## src/rtl/pc_call_stack.sv

```systemverilog
// Hack program counter with a hardware return-address stack for CALL/RET.
// Optional macro PC_ERR_TRAP_EN redirects call-while-full / ret-while-empty to TRAP_ADDR.
module pc_call_stack #(
    parameter int WIDTH     = 16,
    parameter int DEPTH     = 8,
    parameter int TRAP_ADDR = 0
) (
    input  logic                       clk,
    input  logic                       reset_n,
    input  logic [WIDTH-1:0]           in,
    input  logic                       load,
    input  logic                       inc,
    input  logic                       call,
    input  logic                       ret,
    input  logic                       err_clr,
    output logic [WIDTH-1:0]           out,
    output logic [WIDTH-1:0]           top,
    output logic [$clog2(DEPTH+1)-1:0] depth,
    output logic                       full,
    output logic                       empty,
    output logic                       overflow,
    output logic                       underflow
);
    localparam int DW = $clog2(DEPTH+1);

    if (DEPTH < 2 || TRAP_ADDR < 0) begin : g_param_check
        $error("pc_call_stack: DEPTH must be >= 2 and TRAP_ADDR non-negative");
    end

    logic [WIDTH-1:0] pc_reg, pc_next;
    logic [DW-1:0]    depth_reg, depth_next;
    logic             overflow_reg, overflow_next;
    logic             underflow_reg, underflow_next;
    logic [WIDTH-1:0] stack_reg [DEPTH];

    logic [WIDTH-1:0] pc_plus1;
    logic [WIDTH-1:0] top_value;
    logic             full_now, empty_now;
    logic             push;
    logic             overflow_set, underflow_set;

    assign pc_plus1  = pc_reg + WIDTH'(1);
    assign full_now  = (depth_reg == DW'(DEPTH));
    assign empty_now = (depth_reg == '0);

    // Top-of-stack mux; indexing by depth-1 directly would need a narrower index.
    always_comb begin
        top_value = '0;
        for (int i = 0; i < DEPTH; i++) begin
            if (depth_reg == DW'(i + 1)) top_value = stack_reg[i];
        end
    end

    always_comb begin
        pc_next       = pc_reg;
        depth_next    = depth_reg;
        push          = 1'b0;
        overflow_set  = 1'b0;
        underflow_set = 1'b0;
        if (load) begin
            pc_next = in;
        end else if (call) begin
            if (full_now) begin
                overflow_set = 1'b1;
`ifdef PC_ERR_TRAP_EN
                pc_next = WIDTH'(TRAP_ADDR);
`else
                pc_next = in;
`endif
            end else begin
                push       = 1'b1;
                depth_next = depth_reg + DW'(1);
                pc_next    = in;
            end
        end else if (ret) begin
            if (empty_now) begin
                underflow_set = 1'b1;
`ifdef PC_ERR_TRAP_EN
                pc_next = WIDTH'(TRAP_ADDR);
`else
                pc_next = pc_plus1;
`endif
            end else begin
                depth_next = depth_reg - DW'(1);
                pc_next    = top_value;
            end
        end else if (inc) begin
            pc_next = pc_plus1;
        end
        // An error event in the same cycle as err_clr wins.
        overflow_next  = overflow_set  | (overflow_reg  & ~err_clr);
        underflow_next = underflow_set | (underflow_reg & ~err_clr);
    end

    always_ff @(posedge clk or negedge reset_n) begin
        if (!reset_n) begin
            pc_reg        <= '0;
            depth_reg     <= '0;
            overflow_reg  <= 1'b0;
            underflow_reg <= 1'b0;
            for (int i = 0; i < DEPTH; i++) stack_reg[i] <= '0;
        end else begin
            pc_reg        <= pc_next;
            depth_reg     <= depth_next;
            overflow_reg  <= overflow_next;
            underflow_reg <= underflow_next;
            for (int i = 0; i < DEPTH; i++) begin
                if (push && depth_reg == DW'(i)) stack_reg[i] <= pc_plus1;
            end
        end
    end

    assign out       = pc_reg;
    assign top       = top_value;
    assign depth     = depth_reg;
    assign full      = full_now;
    assign empty     = empty_now;
    assign overflow  = overflow_reg;
    assign underflow = underflow_reg;
endmodule

```

## config.mk

```make
export PLATFORM = asap7
export DESIGN_NAME = pc_call_stack
export DESIGN_NICKNAME = d
export VERILOG_FILES = /design/src/rtl/pc_call_stack.sv
export SDC_FILE = /design/constraint.sdc
export NUM_CORES = 1
export LEC_CHECK = 0
export BUFFER_PORTS_ARGS = -buffer_cell BUFx2_ASAP7_75t_R
export CORE_MARGIN = 1
export CORE_UTILIZATION = 40
export CORNER = TC
export DETAILED_ROUTE_END_ITERATION = 10
export GPL_ROUTABILITY_DRIVEN = 0
export PLACE_DENSITY_LB_ADDON = 0.15
export RECOVER_POWER = 100
export SLEW_MARGIN = 20
export SYNTH_ARGS = -nofsm -noshare
export SYNTH_HDL_FRONTEND = slang
export SYNTH_SLANG_ARGS = --single-unit
```

## constraint.sdc

```tcl
# times in ps, capacitances in fF
create_clock -name clk -period 460 [get_ports clk]
set_input_delay 0 -clock clk [delete_from_list [all_inputs] [get_ports clk]]
set_output_delay 0 -clock clk [all_outputs]
set_load 1 [all_outputs]
```

Word level (Yosys, flattened, before mapping)

Index checks and enable logic that the tools add are counted.

Bits in registers: 150
Bits in latches: 0
Memory bits (writable): 0
Bits in read-only memories: 0
Bits of input ports: 23
Output and inout port bits: 40
Logic and storage cells: 70
Memories: 0

Add/sub/neg operators: 3
Multipliers: 0
Divide/modulo/power cells: 0
Magnitude comparators: 0
Equal/unequal tests: 10
Shifts and indexed selects: 0
Mux-type cells: 27
Bitwise operators: 6
Reduce and logical (&&, ||, !) cells: 12

Operators with widths:

| kind                                                | count |
|---|---|
| 2-to-1 mux 16 bit                                   | 13 |
| adder 16 x 1 -> 16 bit, second input constant       | 1 |
| equality test 4 x 3 -> 1 bit, second input constant | 4 |
| 2-to-1 mux 4 bit                                    | 4 |
| 2-to-1 mux 1 bit                                    | 10 |
| equality test 4 x 2 -> 1 bit, second input constant | 2 |
| logical AND 1 bit                                   | 8 |
| adder 4 x 1 -> 4 bit, second input constant         | 1 |
| equality test 4 x 1 -> 1 bit, second input constant | 1 |
| equality test 4 bit, second input constant          | 1 |
| logical NOT 4 bit                                   | 1 |
| != test 2 bit, second input constant                | 2 |
| AND reduction 4 bit                                 | 1 |
| nonzero test 4 bit                                  | 1 |
| subtractor 4 x 1 -> 4 bit, second input constant    | 1 |
| bitwise AND 1 bit                                   | 2 |
| inverter 1 bit                                      | 2 |
| bitwise OR 1 bit                                    | 2 |
| nonzero test 2 bit                                  | 1 |

Logic depth before layout (Yosys ltp)

Word-level depth: 13
Depth in mapped cells: 10
Gate-level depth less buffers: 6

Worst setup path before layout

No wires, ideal clock.

Path type: register to register
Start: register pc_reg[1] (netlist: out[1])
End: register pc_reg[14] (netlist: out[14])
Data arrival time: 337.4 ps
Path slack: 114.2 ps
Cell stages (with the launch flop): 7
Path buffers: 0
Clock period less this slack: 345.8 ps
Path through: DFFASRHQNx1 > OR5x1 > OR4x1 > OR4x1 > XNOR2x1 > AO222x2 > OA21x2

Word-level cells in the longest chain between the ends: 5

RTL lines:

| item                                        | RTL line | text |
|---|---|---|
| start: declaration                          | 30       | `logic [WIDTH-1:0] pc_reg, pc_next;` |
| start signal: assignment                    | 103      | `pc_reg <= pc_next;` |
| adder 16 x 1 -> 16 bit (*)                  | 42       | `assign pc_plus1 = pc_reg + WIDTH'(1);` |
| 2-to-1 mux 16 bit, on equally long branches | 87, 76   |  |
| 2-to-1 mux 16 bit (*)                       | 75       | `end else if (ret) begin` |
| 2-to-1 mux 16 bit (*)                       | 62       | `end else if (call) begin` |
| 2-to-1 mux 16 bit (*)                       | 60       | `if (load) begin` |

Every way passes the cells marked *; elsewhere a longest branch is shown, timed or not. The select of a mux whose other input is x is not followed.
A chain may end at the register's enable or synchronous reset.

Worst setup path after layout

Start: register depth_reg[2] (netlist: depth[2])
End: output top[4]

Word-level cells in the longest chain between the ends: 9

RTL lines:

| item                           | RTL line | text |
|---|---|---|
| start: declaration             | 31       | `logic [DW-1:0] depth_reg, depth_next;` |
| start signal: assignment       | 104      | `depth_reg <= depth_next;` |
| equality test 4 x 1 -> 1 bit   | 50       | `if (depth_reg == DW'(i + 1)) top_value = stack_reg[i];` |
| 2-to-1 mux 16 bit (7 in a row) | 50       |  |
| 2-to-1 mux 16 bit (*)          | 50       |  |
| end: declaration               | 17       | `output logic [WIDTH-1:0] top,` |

Every way passes the cells marked *; elsewhere a longest branch is shown, timed or not.

==> results.json <==
{
  "yosysSeqAreaShare_pct": 49.1,
  "p_leak_uw": 0.0919,
  "fmax_ghz": 2.31,
  "setup_viol": 0,
  "status": "complete, but fails checks",
  "netlist_area_um2": 116,
  "root_buffer": "BUFx4",
  "drive_above_1_share_pct": 30.0,
  "dieWidth_um": 19.0,
  "final_antenna_net_count": 0,
  "hold_end": "overflow",
  "clk_path_buf_depth": 2,
  "place_ws_ps": 79.8,
  "drc_errors": 0,
  "core.rowCount": 62,
  "yosysTopAreaCell": "DFFASRHQNx1",
  "worst-r2r-cell-count": 7,
  "cts_buffers": 17,
  "via_per_inst": 7.38,
  "largest_reg_flops": 128,
  "grt_use_total_pct": 10.0,
  "violations": "max-slew violations",
  "grt_overflow": 0,
  "cts_sinks": 150,
  "tightestPinTransition_ps": 363,
  "synth_cell_type_count": 33,
  "drtPass1Iterations": 3,
  "wirelength_m2_mm": 1.20,
  "htreeDepth": 4,
  "clk_latency_ps": 87,
  "p_per_area_nw_per_um2": 14200,
  "yosys_warnings": 1,
  "period_needed_ps": 433,
  "grt_max_degree": 74,
  "worstSetupStartpointType": "flip-flop",
  "ys_seq_elements": 150,
  "min-delay-start": "err_clr",
  "drv_cap": 0,
  "critPathMaxFanout": 28,
  "drv_slew": 74,
  "first_iter_violations": 310,
  "rsz0062_at_grt": "no",
  "required_ps": 460,
  "dr_wl_m3_mm": 1.45,
  "slew_headroom_pct": -13.6,
  "cts.clk_slew.worst_paths_ps": 17,
  "timing.rr.end": "stack_reg[99]",
  "synth_top_area_share_pct": 49.1,
  "grt_pass1_vias": 7489,
  "hold_viol_final": 0,
  "dp.final_hpwl_mm": 2.03,
  "syn2layout_area_growth_pct": 20.2,
  "synth_area_leaders": "DFFASRHQNx1 (49%), AO21x1 (9.4%), NOR2x1 (7.3%)",
  "fin_worst_skew_ps": 6.33,
  "io_buffers": 62,
  "most-common-layout-cells": "DFFASRHQNx1 (150), TIEHIx1 (150), BUFx2 (145), AO21x1 (124), NOR2x1 (97)",
  "die_h_um": 19.0,
  "dp_cells": 1076,
  "cts_tree": "built",
  "holdPathStages": 7,
  "wl_m4_um": 292,
  "finalWorstSetupSlack_ps": 26.5,
  "final_cells": 1179,
  "drt-total-wl_mm": 2.98,
  "final_nets": 1065,
  "via_count": 8699,
  "setup_tns_ps": 0,
  "worst-setup-path-type": "flip-flop to primary output",
  "hold_path.class": "primary input to flip-flop",
  "die_area_um2": 362,
  "core-area_um2": 284,
  "cp-end-kind": "primary output",
  "cts_setup_buffers": 0,
  "floorplan.initialDensity_pct": 40.8,
  "syn_avg_cell_area_um2": 0.149,
  "fin_crit_sh_pct": 94.2,
  "r2r-start": "depth[0]",
  "r2r_slack_ps": 38,
  "wl_per_cell_um": 2.53,
  "grt_pass1_wl_mm": 4.46,
  "critPathArrivalTime_ps": 433,
  "peakVddDrop_mv": 3.92,
  "synthesis.instances": 777,
  "pin_count": 63,
  "n_antenna_cell": 0
}
[worst max-delay path, cell delays in order, from the launching register on]
cell         delay [ps]
DFFASRHQNx1          64
BUFx3                51
OR2x2                41
OR3x1                56
BUFx2                43
OA222x2              38
NAND3x1              23
BUFx2                26
[metrics by stage]
step / util [%] / power, uW / hold WS (ps) / area (um2)
3_3_place_gp: 45.2 / 1600 / 29.9 / 128
5_1_grt: 49.1 / 2040 / 1.46 / 139
2_1_floorplan: - / 1430 / -21.2 / 122
6_report: 49.1 / 1970 / 3.27 / 139
3_5_place_dp: 45.2 / 1600 / 29.9 / 128
4_1_cts: 49.2 / 1970 / 0.640 / 140
[worst max-delay path by stage]
stage / start / end / slack (ps)
after floorplan: out[1] / out[14] / 114
after global placement: out[1] / out[14] / 78
after detailed placement: out[1] / out[14] / 80
after CTS: depth[3] / top[7] / 12
after global routing: depth[2] / top[4] / 7
final: depth[2] / top[4] / 27
[power breakdown]
part,switching (uW),internal (uW)
clock network,177,181
registers,138,632
logic,421,421
total,737,1230
[metal layers]
layer | GRT usage (%) | share of wire, % | up-vias
M5 | 1.70 | 1.2 | 0
M2 | 25.0 | 40 | 5050
M1 | - | - | 3067
M7 | 0 | 0 | -
M6 | 0 | 0 | 0
M3 | 20.0 | 49 | 549
M4 | 2.48 | 9.8 | 33
[timing repair]
action                                  4_1_cts  5_1_grt
hold endpoints to repair                     99        0
hold buffers                                 71        0
endpoints found under the setup margin        0        1
[cell usage after synthesis, drive strengths merged]
cell / count
AO32: 4
NAND2: 56
OR4: 12
OAI21: 4
BUF: 53
OA22: 9
XNOR2: 15
AO221: 16
NAND3: 2
OR2: 8
NOR3: 1
AOI22: 1
AO222: 4
OR3: 15
TIEHI: 1
AO21: 124
OR5: 2
INV: 57
OAI22: 23
XOR2: 2
AOI21: 5
NOR2: 97
AND2: 31
OA222: 9
AND3: 20
AOI211: 2
OA211: 12
DFFASRHQN: 150
AO33: 3
OA21: 39
[final cells by class]
type	count	area [um2]
multi-input cells	516	52.5
inverters	57	2.52
flip-flops and latches	150	56.9
tie cells	150	6.56
clock inverters	13	2.41
well taps	124	3.62
fillers	1474	145
repair buffers	150	11.1
clock buffers	19	3.65
[cell families after synthesis]
family / count (synthesis) / synth area share [%]
buf+inv: 110 / 5.60
flops: 150 / 49.1
xor+xnor: 17 / 2.37
simple gates: 244 / 18.8
other cells: 1 / 0.0377
compound gates: 255 / 24.1
Note: power is estimated with default switching activity, not from simulation.
